`src/rtl/snd_pkg.sv`:
```
// Shared constants and helpers for the 1-bit delta-sigma sound output stage.
package snd_pkg;

  localparam int GAIN_BITS  = 5;
  localparam int GAIN_MAX   = 16;
  localparam int GAIN_SHIFT = 4;

  // Two's complement to offset binary: flipping bit w-1 adds 2^(w-1) modulo 2^w.
  function automatic logic [31:0] pcm_to_offset(input logic [31:0] x, input int unsigned w);
    pcm_to_offset = x ^ (32'd1 << (w - 1));
  endfunction

endpackage

```
`src/rtl/snd_fifo.sv`:
```
// Small synchronous FIFO for PCM samples. Pointers carry one extra wrap bit so
// full and empty are distinguishable without a separate occupancy counter.
module snd_fifo
  import snd_pkg::*;
#(
  parameter int W     = 12,
  parameter int DEPTH = 4
) (
  input  logic         clk,
  input  logic         rst_n,
  input  logic         push,
  input  logic         pop,
  input  logic [W-1:0] din,
  output logic         full,
  output logic         empty,
  output logic [W-1:0] head
);

  localparam int AW = $clog2(DEPTH);

  logic [W-1:0] mem [DEPTH];
  logic [AW:0]  wr_ptr;
  logic [AW:0]  rd_ptr;
  logic         do_push;
  logic         do_pop;

  assign do_push = push & ~full;
  assign do_pop  = pop & ~empty;

  assign empty = (wr_ptr == rd_ptr);
  assign full  = (wr_ptr[AW] != rd_ptr[AW]) && (wr_ptr[AW-1:0] == rd_ptr[AW-1:0]);
  assign head  = mem[rd_ptr[AW-1:0]];

  // Advance read and write pointers on accepted pushes and pops.
  always_ff @(posedge clk or negedge rst_n) begin
    if (!rst_n) begin
      wr_ptr <= '0;
      rd_ptr <= '0;
    end else begin
      if (do_push) wr_ptr <= wr_ptr + 1'b1;
      if (do_pop)  rd_ptr <= rd_ptr + 1'b1;
    end
  end

  // Sample storage; contents are don't-care while empty, so no reset.
  always_ff @(posedge clk) begin
    if (do_push) mem[wr_ptr[AW-1:0]] <= din;
  end

endmodule

```
`src/rtl/snd_dsm_out.sv`:
```
// Audio output stage: buffers PCM samples, consumes one per sample period,
// applies a 0..16 gain ramp for click-free start/mute, and drives the sound
// pin through a first-order delta-sigma modulator.
// The ramp has no explicit state register: gain=0 is muted, 16 is full,
// anything between is ramping.
module snd_dsm_out
  import snd_pkg::*;
#(
  parameter int W          = 12,
  parameter int FIFO_DEPTH = 4,
  parameter int SAMPLE_DIV = 1024
) (
  input  logic         clk,
  input  logic         rst_n,
  input  logic         s_valid,
  output logic         s_ready,
  input  logic [W-1:0] s_data,
  input  logic         mute,
  input  logic         clear_underrun,
  output logic         underrun,
  output logic         snd
);

  localparam int DIV_BITS = $clog2(SAMPLE_DIV);
  localparam logic [DIV_BITS-1:0]  DIV_LAST  = DIV_BITS'(SAMPLE_DIV - 1);
  localparam logic [GAIN_BITS-1:0] GAIN_FULL = GAIN_BITS'(GAIN_MAX);

  logic [DIV_BITS-1:0]  div_cnt;
  logic                 tick;
  logic                 rdy_en;
  logic                 fifo_full;
  logic                 fifo_empty;
  logic [W-1:0]         fifo_head;
  logic                 push;
  logic                 pop;
  logic [W-1:0]         cur;
  logic [GAIN_BITS-1:0] gain;
  logic signed [W+5:0]  prod;
  logic signed [W+5:0]  prod_sh;
  logic [W-1:0]         eff;
  logic [W-1:0]         eff_r;
  logic [W-1:0]         u;
  logic [W:0]           acc_sum;
  logic [W-1:0]         acc;
  logic                 unused_prod_bits;

  assign tick    = (div_cnt == DIV_LAST);
  assign s_ready = rdy_en & ~fifo_full;
  assign push    = s_valid & s_ready;
  // The FIFO's registered empty flag means a push landing on the tick edge
  // cannot be popped by that same tick.
  assign pop     = tick & ~fifo_empty;

  snd_fifo #(
    .W     (W),
    .DEPTH (FIFO_DEPTH)
  ) u_fifo (
    .clk   (clk),
    .rst_n (rst_n),
    .push  (push),
    .pop   (pop),
    .din   (s_data),
    .full  (fifo_full),
    .empty (fifo_empty),
    .head  (fifo_head)
  );

  // Keep s_ready low through reset and enable it from the first clock after release.
  always_ff @(posedge clk or negedge rst_n) begin
    if (!rst_n) rdy_en <= 1'b0;
    else        rdy_en <= 1'b1;
  end

  // Sample-period divider, free running 0..SAMPLE_DIV-1.
  always_ff @(posedge clk or negedge rst_n) begin
    if (!rst_n)    div_cnt <= '0;
    else if (tick) div_cnt <= '0;
    else           div_cnt <= div_cnt + 1'b1;
  end

  // Current sample: load the FIFO head on a tick, otherwise hold (also on underrun).
  always_ff @(posedge clk or negedge rst_n) begin
    if (!rst_n)   cur <= '0;
    else if (pop) cur <= fifo_head;
  end

  // Gain ramp: one step per tick toward full or toward zero depending on mute.
  always_ff @(posedge clk or negedge rst_n) begin
    if (!rst_n) begin
      gain <= '0;
    end else if (tick) begin
      if (!mute && (gain < GAIN_FULL))  gain <= gain + 1'b1;
      else if (mute && (gain != '0))    gain <= gain - 1'b1;
    end
  end

  // Sticky underrun: setting on an empty tick wins over a simultaneous clear.
  always_ff @(posedge clk or negedge rst_n) begin
    if (!rst_n)                      underrun <= 1'b0;
    else if (tick && fifo_empty)     underrun <= 1'b1;
    else if (clear_underrun)         underrun <= 1'b0;
  end

  // Scale by gain/16 at W+6 bits; gain=16 reproduces cur exactly after the shift.
  always_comb begin
    prod    = $signed({{6{cur[W-1]}}, cur}) * $signed({{(W+1){1'b0}}, gain});
    prod_sh = prod >>> GAIN_SHIFT;
    eff     = prod_sh[W-1:0];
  end

  assign unused_prod_bits = ^prod_sh[W+5:W];

  // Register the scaled sample ahead of the modulator.
  always_ff @(posedge clk or negedge rst_n) begin
    if (!rst_n) eff_r <= '0;
    else        eff_r <= eff;
  end

  // Modulator input in offset binary and the accumulator sum with its carry.
  always_comb begin
    u       = W'(pcm_to_offset(32'(eff_r), W));
    acc_sum = {1'b0, acc} + {1'b0, u};
  end

  // First-order delta-sigma: the accumulator carry is the output bit.
  always_ff @(posedge clk or negedge rst_n) begin
    if (!rst_n) begin
      acc <= '0;
      snd <= 1'b0;
    end else begin
      acc <= acc_sum[W-1:0];
      snd <= acc_sum[W];
    end
  end

endmodule

```
`config.mk`:
```
export PLATFORM = asap7
export DESIGN_NAME = snd_dsm_out
export DESIGN_NICKNAME = d
export VERILOG_FILES = /design/src/rtl/snd_pkg.sv /design/src/rtl/snd_fifo.sv /design/src/rtl/snd_dsm_out.sv
export SDC_FILE = /design/constraint.sdc
export NUM_CORES = 1
export LEC_CHECK = 0
export BUFFER_PORTS_ARGS = -buffer_cell BUFx2_ASAP7_75t_R
export CAP_MARGIN = 10
export CORE_ASPECT_RATIO = 0.8
export CORE_MARGIN = 1
export CORE_UTILIZATION = 52
export CORNER = BC
export DETAILED_ROUTE_END_ITERATION = 8
export PLACE_DENSITY = 0.81
export SETUP_SLACK_MARGIN = 2.0
export SLEW_MARGIN = 15
export SYNTH_ARGS = -nofsm -noshare
export SYNTH_HDL_FRONTEND = slang
export SYNTH_SLANG_ARGS = --single-unit
```
`constraint.sdc`:
```
# times in ps, capacitances in fF
create_clock -name clk -period 540 [get_ports clk]
set_clock_uncertainty 10 [all_clocks]
set_input_delay 162 -clock clk [delete_from_list [all_inputs] [get_ports clk]]
set_output_delay 162 -clock clk [all_outputs]
set_load 5 [all_outputs]
```
==> Yosys cells after proc, flatten, opt, wreduce, memory -nomap -nowiden <==
Memories as Yosys holds them, arrays and structs flattened. A register that Yosys moved wholly into a read port is not among the register bits.
Index checks and enable logic that the tools add are counted.
{ "op_classes": {"n_reduce_logical": 10, "n_eq_ne": 4, "muxes": 7, "add_sub_neg": 6, "bitwise_logic": 8, "order_cmp": 1, "multipliers": 1} }
{ "ops": {"columns": ["cell", "count"], "rows": [
  ["12-bit by 6-bit multiplier with 16-bit output", 1],
  ["12-bit by 12-bit adder with 13-bit output", 1],
  ["10-bit by 1-bit adder with 10-bit output (second input constant)", 1],
  ["10-bit == test (second input constant)", 1],
  ["10-bit two-way mux", 1],
  ["5-bit two-way mux", 2],
  ["3-bit by 1-bit adder with 3-bit output (second input constant)", 2],
  ["5-bit by 1-bit adder with 5-bit output (second input constant)", 1],
  ["1-bit AND", 5],
  ["5-bit less-than comparator (second input constant)", 1],
  ["5-bit nonzero test", 1],
  ["5-bit by 1-bit subtractor with 5-bit output (second input constant)", 1],
  ["1-bit logical AND", 4],
  ["1-bit two-way mux", 4],
  ["2-bit nonzero test", 2],
  ["3-bit == test", 1],
  ["1-bit inverter", 3],
  ["2-bit == test", 1],
  ["1-bit zero test", 2],
  ["2-bit AND reduction", 1],
  ["1-bit inequality test", 1]
]} }
{ "word_totals": {"mem_count": 1, "ff_bits": 48, "elab_cells": 47, "ram_bits": 48, "in_bits": 17, "out_inout_bits": 3} }
{ "memory_table": {"columns": ["name", "depth", "width", "rd", "rd_ports_with_merged_regs", "wr", "line_no", "text"], "rows": [
  ["u_fifo.mem", 4, 12, 1, 1, 1, "snd_fifo.sv:21", "logic [W-1:0] mem [DEPTH];"]
]} }

==> Logic depth before layout (Yosys ltp) <==
Gate-level depths: netlist (run 1).
{ "depth": {"word_depth": 8, "depth_mapped": 17, "depth_no_buf": 17} }

==> By module <==
From an unflattened synthesis (run 1), not the netlist that was laid out.
{ "unflattened": {"hier_cells": 780, "area_unflattened_um2": 104.247} }
{ "by_module_without_submodules": {"columns": ["module", "cells_per_inst", "area_each_um2", "instances", "seq_area_each_um2"], "rows": [
  ["snd_dsm_out", 476, 65.493, 1, 20.470],
  ["snd_fifo", 304, 38.754, 1, 16.271]
]} }

==> Worst setup path before layout (run 1) <==
No wires, ideal clock.
{ "synth_timing": {"path_type": "flip-flop to flip-flop", "from": "reg gain[0]", "to": "reg eff_r[11]", "setup_slack_ps": 76.6, "arrival_ps": 438.8, "required_time_ps": 515.3, "setup_time_ps": 14.7, "synth_period_minus_slack_ps": 463.4, "n_path_buf": 2, "path_stages_with_launch": 16, "path_cell_list": "DFFASRHQNx1 BUFx2 BUFx2 NOR2x1 FAx1 XOR2x2 FAx1 FAx1 INVx1 MAJx2 OA211x2 OAI21x1 AOI21x1 OA222x2 OR2x2 XNOR2x2"} }
{ "synth_between": {"elab_chain_cells": 1} }
{ "synth_lines": {"columns": ["item", "line_no", "text"], "rows": [
  ["start, declared", "snd_dsm_out.sv:37", "logic [GAIN_BITS-1:0] gain;"],
  ["start signal, assigned", "snd_dsm_out.sv:92", "if (!mute && (gain < GAIN_FULL)) gain <= gain + 1'b1;"],
  ["start signal, assigned", "snd_dsm_out.sv:93", "else if (mute && (gain != '0)) gain <= gain - 1'b1;"],
  ["12-bit by 6-bit multiplier with 16-bit output", "snd_dsm_out.sv:106", "prod = $signed({{6{cur[W-1]}}, cur}) * $signed({{(W+1){1'b0}}, gain});"],
  ["named net prod[15]", "snd_dsm_out.sv:38", "logic signed [W+5:0] prod;"],
  ["end signal, assigned", "snd_dsm_out.sv:115", "if (!rst_n) eff_r <= '0;"],
  ["end signal, assigned", "snd_dsm_out.sv:116", "else eff_r <= eff;"],
  ["end, declared", "snd_dsm_out.sv:41", "logic [W-1:0] eff_r;"]
]} }
The timed path passes the listed nets, and every way through them passes these cells.
A chain may end at the register's enable or synchronous reset.

==> Worst setup path in the final report (run 1) <==
Same ends and word-level chain as after synthesis.

==> run metrics, run 1 <==
fmax=2100 MHz; top cell type's share of synthesized area=22.7%; TritonCTS clock tree=built; GRT M3 Usage=13.9%; PwrDens=8100 nW/µm²; Worst Hold Slack=29.8 ps; DR iter-0 viols=194; Yosys reg bits=108; M4 WL=106 µm; final net count=839; RSZ-0062 raised after global routing=false; Total Routed Length=1.38 mm; post-synth top area cell=DFFASRHQNx1; clock transition at the registers of the reported paths=25 ps; hold buffer count at CTS=0; Hold Vio Cnt, Final=0; Leak=63.1 nW; vias in the first global route=5,290; Slew headroom=34.3%; M4 track demand over resource=2.28%; launch instance of the worst register-to-register path=gain[0]; CTS HTree Levels=3; largest net degree at the start of global routing=61; post-synth design cell area=100 µm²; WL M3=680 µm; status=finished, final reports clean; hold path start=underrun; I/O Pins=20; Area Overhead vs Synth=6.26%; Worst Tran Pin Value=210 ps; GR Layer Usage M2=17.8%; row cnt=45; predominant post-synthesis flop cell=DFFASRHQNx1; cells after synthesis=737; Die W=17.5 µm; Tmin final=477 ps; DRT antenna net count=0; final setup fails=0; Seq/Total Area, Yosys=36.7%; total CTS buffers=9; Port Buf Inserts=19; Synth Area per Inst=0.136 µm²; Synth area leaders=DFFASRHQNx1 23%, DFFHQNx1 14%, FAx1 7.3%; Max-cap violations=0; Worst EP arrival=505 ps; clock sinks=108; layer with the highest usage=M2; Post-CTS Resized=0; Detailed Place HPWL=1.00 mm; Ys Warns=1; Finished Layout Cells=881; Hold Path Sink=underrun; DP Cell Count=865; chip height=14.4 µm; routed via count=5,783; Clock Path Buffers=2; via/cell ratio=6.56; CTS Root Cell=BUFx4; total grt overflow=0; post-CTS setup buffer count=0; setup TNS=0 ps; Initial Util=53.4%; post-synthesis async set-or-reset flop share=55.6%; Worst R2R Setup Slack=63 ps; gr usage total=7.22%; Synth cell types=32; area of the die=253 µm²; global-route wire length before repair=2.43 mm; startpoint types=flop; Setup CP Type=flop to flop; Crit path required time=568 ps; Hold Path Class=flop to flop; CP endpoint kind=flop; wire length on M2=573 µm; drt first pass iters=4; Max Transition Viols Final=0; Critical Path Fanout Max=14; gpl congestion=0.544; layout cell share with drive strength beyond 1=34.3%; final worst path period share=88.3%; Wirelength per Cell=1.56 µm; maximum vdd ir drop=2.57 mV; worst reg2reg path depth=13; core area=188 µm²; n_diodes=0; FF-to-FF End=eff_r[11]; worst skew pair latency=53 ps; Hold Path Depth=1; DRC=0; Pwr Total=863 µW
[power breakdown]
group | leakage, nW | switching (mW) | internal (mW)
sequential | 13.1 | 0.0547 | 0.365
combinational | 48.5 | 0.0992 | 0.169
clock | 1.42 | 0.118 | 0.0575
[area by class of cell]
type	instances	area (µm²)
Fill cell	949	81.2
Multi-Input combinational cell	476	55.3
Sequential cell	108	36.7
Inverter	104	4.55
Tie cell	61	2.67
Tap cell	90	2.62
Timing Repair Buffer	26	2.00
Clock inverter	6	1.56
Clock buffer	10	1.04
[cell usage after synthesis, types with 13 or more instances]
cell / instances
INVx1: 104
NAND2x1: 77
DFFASRHQNx1: 60
OA21x2: 56
NOR2x1: 50
DFFHQNx1: 48
XNOR2x2: 45
BUFx2: 43
FAx1: 36
OA211x2: 29
OR2x2: 27
XOR2x2: 26
AND2x2: 23
AO21x1: 21
MAJx2: 21
AOI21x1: 16
OR3x1: 13
[critical path, stage by stage (launching register included)]
cell,delay [ps]
DFFASRHQNx1,83
NOR2x1,24
FAx1,56
XOR2x2,34
FAx1,64
FAx1,41
INVx1,14
MAJx2,25
OA211x2,24
OAI21x1,13
AOI21x1,12
OA222x2,22
OR2x2,17
XNOR2x2,20
[layer usage]
layer / part of all wire (%) / vias to the layer above
M3: 49 / 231
M7: 0 / -
M4: 7.7 / 17
M1: - / 2284
M2: 42 / 3251
M5: 1.2 / 0
M6: 0 / 0
[how the worst max path moves through the flow]
stage / endpoint / slack, ps / startpoint / cells past startpoint
floorplan: eff_r[11] / 77 / gain[0] / 15
global placement: eff_r[11] / 80 / gain[0] / 13
detailed placement: eff_r[11] / 72 / gain[0] / 13
CTS: eff_r[11] / 64 / gain[0] / 13
global route: eff_r[11] / 47 / gain[0] / 13
finish: eff_r[11] / 63 / gain[0] / 13
[logic make-up (layout without fill, tap and decap cells)]
family                   count (synthesis)  count (layout)  synth area share (%)
XOR/XNOR                                71              71                  11.4
other                                    1              61                0.0436
adder cells (fa/ha/maj)                 57              57                  10.1
flip-flops                             108             108                  36.7
AND/OR/NAND/NOR                        211             211                  18.9
AO/OA/AOI/OAI                          137             137                  14.8
buffers and inverters                  152             146                  8.10
[state kept, by name, indices dropped and copies added, names as in the netlist]
name and flops:
u_fifo.mem 48, acc 12, cur 12, eff_r 12, div_cnt 10, gain 5
u_fifo.rd_ptr 3, u_fifo.wr_ptr 3, rdy_en 1, snd 1, underrun 1
[through the flow]
step	setup WS [ps]	area (µm²)	utilization, %
2_1_floorplan	76.6	103	-
5_1_grt	47.3	106	56.7
4_1_cts	64.4	106	56.7
3_3_place_gp	80.4	104	55.4
3_5_place_dp	72.2	104	55.4
6_report	63.4	106	56.7
[cell usage in the layout (no fill, tap or decap), drive strengths merged]
cell,instances
AND2,23
AND3,3
AND4,4
AO21,21
AO221,3
AO32,1
AOI21,16
AOI211,1
AOI22,1
BUF,36
CKINVDC,4
DFFASRHQN,60
DFFHQN,48
FA,36
INV,106
MAJ,21
NAND2,77
NAND3,3
NOR2,50
OA21,56
OA211,29
OA222,1
OAI21,5
OAI22,3
OR2,27
OR3,14
OR4,7
OR5,3
TIEHI,61
XNOR2,45
XOR2,26
(Power assumes the default switching activity.)
==> run 2: changes to the inputs <==
--- a/config.mk
+++ b/config.mk
@@ -12,6 +12,7 @@
 export CORE_UTILIZATION = 52
 export CORNER = BC
 export DETAILED_ROUTE_END_ITERATION = 8
+export MAX_ROUTING_LAYER = M5
 export PLACE_DENSITY = 0.81
 export SETUP_SLACK_MARGIN = 2.0
 export SLEW_MARGIN = 15
==> run metrics, run 2 (same netlist as run 1, synthesis figures left out) <==
n_diodes=0 (unchanged); Detailed Place HPWL=1.00 mm (about the same); commonest non-fill, non-tap cells in the layout=104 x INVx1, 77 x NAND2x1, 61 x TIEHIx1 (unchanged); Worst Tran Pin Value=199 ps (was 210 ps); total CTS buffers=9 (unchanged); drt first pass iters=4 (unchanged); max reg flops=48 (unchanged); hold buffer count at CTS=0 (unchanged); most common cell after layout, fill and taps aside=INVx1 (unchanged); Setup CP Type=flop to flop (unchanged); status=finished, final reports clean (unchanged); clock transition at the registers of the reported paths=27 ps (was 25 ps); setup TNS=0 ps (unchanged); Hold Vio Cnt, Final=0 (unchanged); Leak=63.5 nW (was 63.1 nW); Clock Path Buffers=2 (unchanged); final net count=839 (unchanged); final setup fails=0 (unchanged); CTS Root Cell=BUFx4 (unchanged); area of the die=253 µm² (unchanged); Hold Path Class=flop to flop (unchanged); Worst EP arrival=503 ps (was 505 ps); RSZ-0062 raised after global routing=false (unchanged); largest net degree at the start of global routing=61 (unchanged); DRC=0 (unchanged); worst reg2reg path depth=13 (unchanged); final worst path period share=87.7% (was 88.3%); Die W=17.5 µm (unchanged); I/O Pins=20 (unchanged); startpoint types=flop (unchanged); TritonCTS clock tree=built (unchanged); crit path from=gain[0] (unchanged); PwrDens=8340 nW/µm² (was 8100 nW/µm²); Wirelength per Cell=1.56 µm (about the same); post-CTS setup buffer count=0 (unchanged); core area=188 µm² (unchanged); Initial Util=53.4% (unchanged); routed via count=5,802 (was 5,783); Critical Path Fanout Max=14 (unchanged); DR iter-0 viols=163 (was 194); Total Routed Length=1.38 mm (about the same); Area Overhead vs Synth=6.45% (was 6.26%); total grt overflow=0 (unchanged); hold path start=underrun (unchanged); CP endpoint kind=flop (unchanged); launch instance of the worst register-to-register path=gain[0] (unchanged); vias in the first global route=5,294 (was 5,290); Max Transition Viols Final=0 (unchanged); clock sinks=108 (unchanged); Tmin final=474 ps (was 477 ps); via/cell ratio=6.59 (was 6.56); row cnt=45 (unchanged); CTS HTree Levels=3 (unchanged); chip height=14.4 µm (unchanged); Max-cap violations=0 (unchanged); DRT antenna net count=0 (unchanged); gpl congestion=0.592 (was 0.544); gr usage total=9.26% (was 7.22%); Crit path required time=569 ps (was 568 ps); Hold Path Depth=1 (unchanged); Post-CTS Resized=0 (unchanged); worst skew pair latency=54 ps (was 53 ps); global-route wire length before repair=2.42 mm (was 2.43 mm); fmax=2110 MHz (was 2100 MHz); Port Buf Inserts=19 (unchanged); maximum vdd ir drop=3.37 mV (was 2.57 mV); layout cell share with drive strength beyond 1=34.3% (unchanged); Util after Layout=56.8% (was 56.7%); Slew headroom=38.0% (was 34.3%)
==> run 2: changes by cell type in the layout (fill, tap and decap cells not counted) <==
| cell | change |
|---|---|
| CKINVDCx8 | +1 |
| CKINVDCx5p33 | -2 |
| BUFx4f | -1 |
| INVx11 | +1 |
| CKINVDCx10 | -1 |
| BUFx24 | +1 |
| CKINVDCx6p67 | +1 |
==> run 2: final timing paths <==
kind                              to  slack (ps)
hold / removal              underrun          30
max in group asynchronous    gain[4]         342
setup / recovery           eff_r[11]          66
setup reg to reg           eff_r[11]          66
min in group asynchronous     acc[3]         138
hold reg to reg             underrun          30
==> run 2: worst max-delay path: stages (launching register included) <==
cell and delay, ps:
DFFASRHQNx1 83, NOR2x1 24, FAx1 56, XOR2x2 34, FAx1 64, FAx1 40
INVx1 13, MAJx2 25, OA211x2 24, OAI21x1 13, AOI21x1 11, OA222x2 22
OR2x2 17, XNOR2x2 20
==> run 2: cell type report <==
cell class / instances / area [µm²]
Tap cell: 90 / 2.62
Timing Repair Buffer: 26 / 2.00
Tie cell: 61 / 2.67
Inverter: 104 / 4.55
Fill cell: 943 / 81.0
Multi-Input combinational cell: 476 / 55.3
Clock inverter: 6 / 1.43
Clock buffer: 10 / 1.36
Sequential cell: 108 / 36.7
==> run 2: power breakdown <==
part	internal (mW)	switching, mW	leakage [nW]
Sequential	0.365	0.0544	13.1
Clock	0.0793	0.123	1.87
Combinational	0.169	0.0992	48.5
==> run 2: layer usage <==
metal | track usage (%) | up-vias | routed length [µm]
M7 | - | - | 0
M6 | - | 0 | 0
M5 | 1.35 | 0 | 18
M4 | 1.95 | 21 | 106
M3 | 13.1 | 228 | 658
M2 | 18.6 | 3272 | 592
M1 | - | 2281 | -
==> run 2: per-stage QoR <==
| stage | total power, mW | std cells | setup slack [ps] | hold slack (ps) | area, µm² |
|---|---|---|---|---|---|
| after floorplan | 0.679 | 797 | 76.6 | 27.0 | 103 |
| after global placement | 0.695 | 865 | 80.4 | 28.4 | 104 |
| after detailed placement | 0.697 | 865 | 73.1 | 28.6 | 104 |
| after CTS | 0.894 | 881 | 68.0 | 29.2 | 107 |
| after global routing | 0.920 | 881 | 50.8 | 31.1 | 107 |
| final | 0.890 | 881 | 66.3 | 29.6 | 107 |
==> run 3: changes to the inputs <==
--- a/config.mk
+++ b/config.mk
@@ -9,11 +9,11 @@
 export CAP_MARGIN = 10
 export CORE_ASPECT_RATIO = 0.8
 export CORE_MARGIN = 1
-export CORE_UTILIZATION = 52
+export CORE_UTILIZATION = 63
 export CORNER = BC
 export DETAILED_ROUTE_END_ITERATION = 8
 export MAX_ROUTING_LAYER = M5
-export PLACE_DENSITY = 0.81
+export PLACE_DENSITY = 0.93
 export SETUP_SLACK_MARGIN = 2.0
 export SLEW_MARGIN = 15
 export SYNTH_ARGS = -nofsm -noshare
==> run metrics, run 3 (same netlist as run 1, synthesis figures left out) <==
commonest non-fill, non-tap cells in the layout=104 x INVx1, 77 x NAND2x1, 61 x TIEHIx1 (unchanged); post-CTS setup buffer count=0 (unchanged); CP max stage cell=FAx1 (was DFFASRHQNx1); Hold Vio Cnt, Final=0 (unchanged); drt first pass iters=4 (unchanged); clock transition at the registers of the reported paths=25 ps (was 27 ps); Wirelength per Cell=1.68 µm (was 1.56 µm); maximum vdd ir drop=3.30 mV (was 3.37 mV); Initial Util=64.5% (was 53.4%); status=finished, final reports clean (unchanged); core area=155 µm² (was 188 µm²); total grt overflow=0 (unchanged); largest net degree at the start of global routing=61 (unchanged); row cnt=41 (was 45); PwrDens=8190 nW/µm² (was 8340 nW/µm²); Area after DPL=104 µm² (about the same); Worst EP arrival=493 ps (was 503 ps); Hold Path Class=flop to flop (unchanged); gr usage total=11.6% (was 9.26%); Worst Tran Pin Value=212 ps (was 199 ps); Leak=63.1 nW (was 63.5 nW); CP endpoint kind=flop (unchanged); Critical Path Fanout Max=8 (was 14); Max-cap violations=0 (unchanged); n_diodes=0 (unchanged); Clock Path Buffers=2 (unchanged); CTS HTree Levels=3 (unchanged); final worst path period share=85.7% (was 87.7%); global-route wire length before repair=2.58 mm (was 2.42 mm); Tmin final=463 ps (was 474 ps); Slew headroom=33.7% (was 38.0%); gpl congestion=0.631 (was 0.592); worst skew pair latency=54 ps (about the same); layout cell share with drive strength beyond 1=34.3% (unchanged); via/cell ratio=6.78 (was 6.59); fmax=2160 MHz (was 2110 MHz); Pwr Total=870 µW (was 890 µW); DP Cell Count=857 (was 865); TritonCTS clock tree=built (unchanged); startpoint types=flop (unchanged); I/O Pins=20 (unchanged); DRT antenna net count=0 (unchanged); final setup fails=0 (unchanged); vias in the first global route=5,793 (was 5,294); fin area=106 µm² (was 107 µm²); Crit path required time=571 ps (was 569 ps); Port Buf Inserts=19 (unchanged); Area Overhead vs Synth=5.99% (was 6.45%); Worst Path Buf+Inv=2 (was 1); Setup CP Type=flop to flop (unchanged); Die W=16.1 µm (was 17.5 µm); setup TNS=0 ps (unchanged); CTS Root Cell=BUFx4 (unchanged); routed via count=5,922 (was 5,802); critical path's top delay family=adder cells (unchanged); final net count=839 (unchanged); chip height=13.3 µm (was 14.4 µm); RSZ-0062 raised after global routing=false (unchanged); # fillers=753 (was 943); Total Routed Length=1.47 mm (was 1.38 mm); DR iter-0 viols=199 (was 163); clock sinks=108 (unchanged); hold buffer count at CTS=0 (unchanged); DRC=0 (unchanged); crit-path cells=NOR2x1 -> XOR2x2 -> XNOR2x2 -> OR3x1 -> INVx1 -> FAx1 -> FAx1 -> INVx1 -> MAJx2 -> OA211x2 -> OAI21x1 -> AOI21x1 -> OA222x2 -> OR2x2 -> XNOR2x2 (was NOR2x1 -> FAx1 -> XOR2x2 -> FAx1 -> FAx1 -> INVx1 -> MAJx2 -> OA211x2 -> OAI21x1 -> AOI21x1 -> OA222x2 -> OR2x2 -> XNOR2x2); most common cell after layout, fill and taps aside=INVx1 (unchanged); Max Transition Viols Final=0 (unchanged); Detailed Place HPWL=1.10 mm (was 1.00 mm); area of the die=214 µm² (was 253 µm²); total CTS buffers=9 (unchanged); largest stage delay on the critical path=70 ps (was 83 ps); Post-CTS Resized=0 (unchanged); Finished Layout Cells=873 (was 881); max reg flops=48 (unchanged)
-- run 3: layer usage --
layer | GRT usage, % | wire length (µm) | vias to the layer above
M1 | - | - | 2281
M2 | 19.2 | 519 | 3334
M3 | 19.9 | 807 | 286
M4 | 1.91 | 117 | 21
M5 | 1.97 | 23 | 0
M6 | - | 0 | 0
M7 | - | 0 | -
-- run 3: path summary, 6_finish.rpt --
kind,startpoint,end,slack [ps],depth (start not counted)
worst max-delay path,cur[2],eff_r[11],77,15
worst max register to register,cur[2],eff_r[11],77,15
min in group asynchronous,rst_n,acc[4],131,1
worst min-delay path,underrun,underrun,29,1
max in group asynchronous,rst_n,cur[8],338,1
worst min register to register,underrun,underrun,29,1
-- run 3: power breakdown --
part | internal, mW | switching, mW | total [mW] | leakage (nW)
combinational | 0.169 | 0.103 | 0.272 | 48.5
clock | 0.0561 | 0.122 | 0.178 | 1.50
sequential | 0.365 | 0.0559 | 0.421 | 13.1
total | 0.590 | 0.280 | 0.870 | 63.1
-- run 3: final cells by class --
class | count | area, µm² | area share (%)
Multi-Input combinational cell | 476 | 55.3 | 52.1
Sequential cell | 108 | 36.7 | 34.6
Inverter | 104 | 4.55 | 4.28
Tie cell | 61 | 2.67 | 2.51
Tap cell | 82 | 2.39 | 2.25
Timing Repair Buffer | 26 | 2.00 | 1.88
Clock inverter | 7 | 1.65 | 1.55
Clock buffer | 9 | 0.919 | 0.865
-- run 3: stage by stage --
stage                     hold slack (ps)  setup WS [ps]  util [%]
after detailed placement             28.7           81.1      66.7
after CTS                            29.2           80.2      68.3
final                                29.5           77.2      68.3
after global placement               28.4           91.6      66.7
after floorplan                      27.0           76.6         -
after global routing                 30.9           64.0      68.3
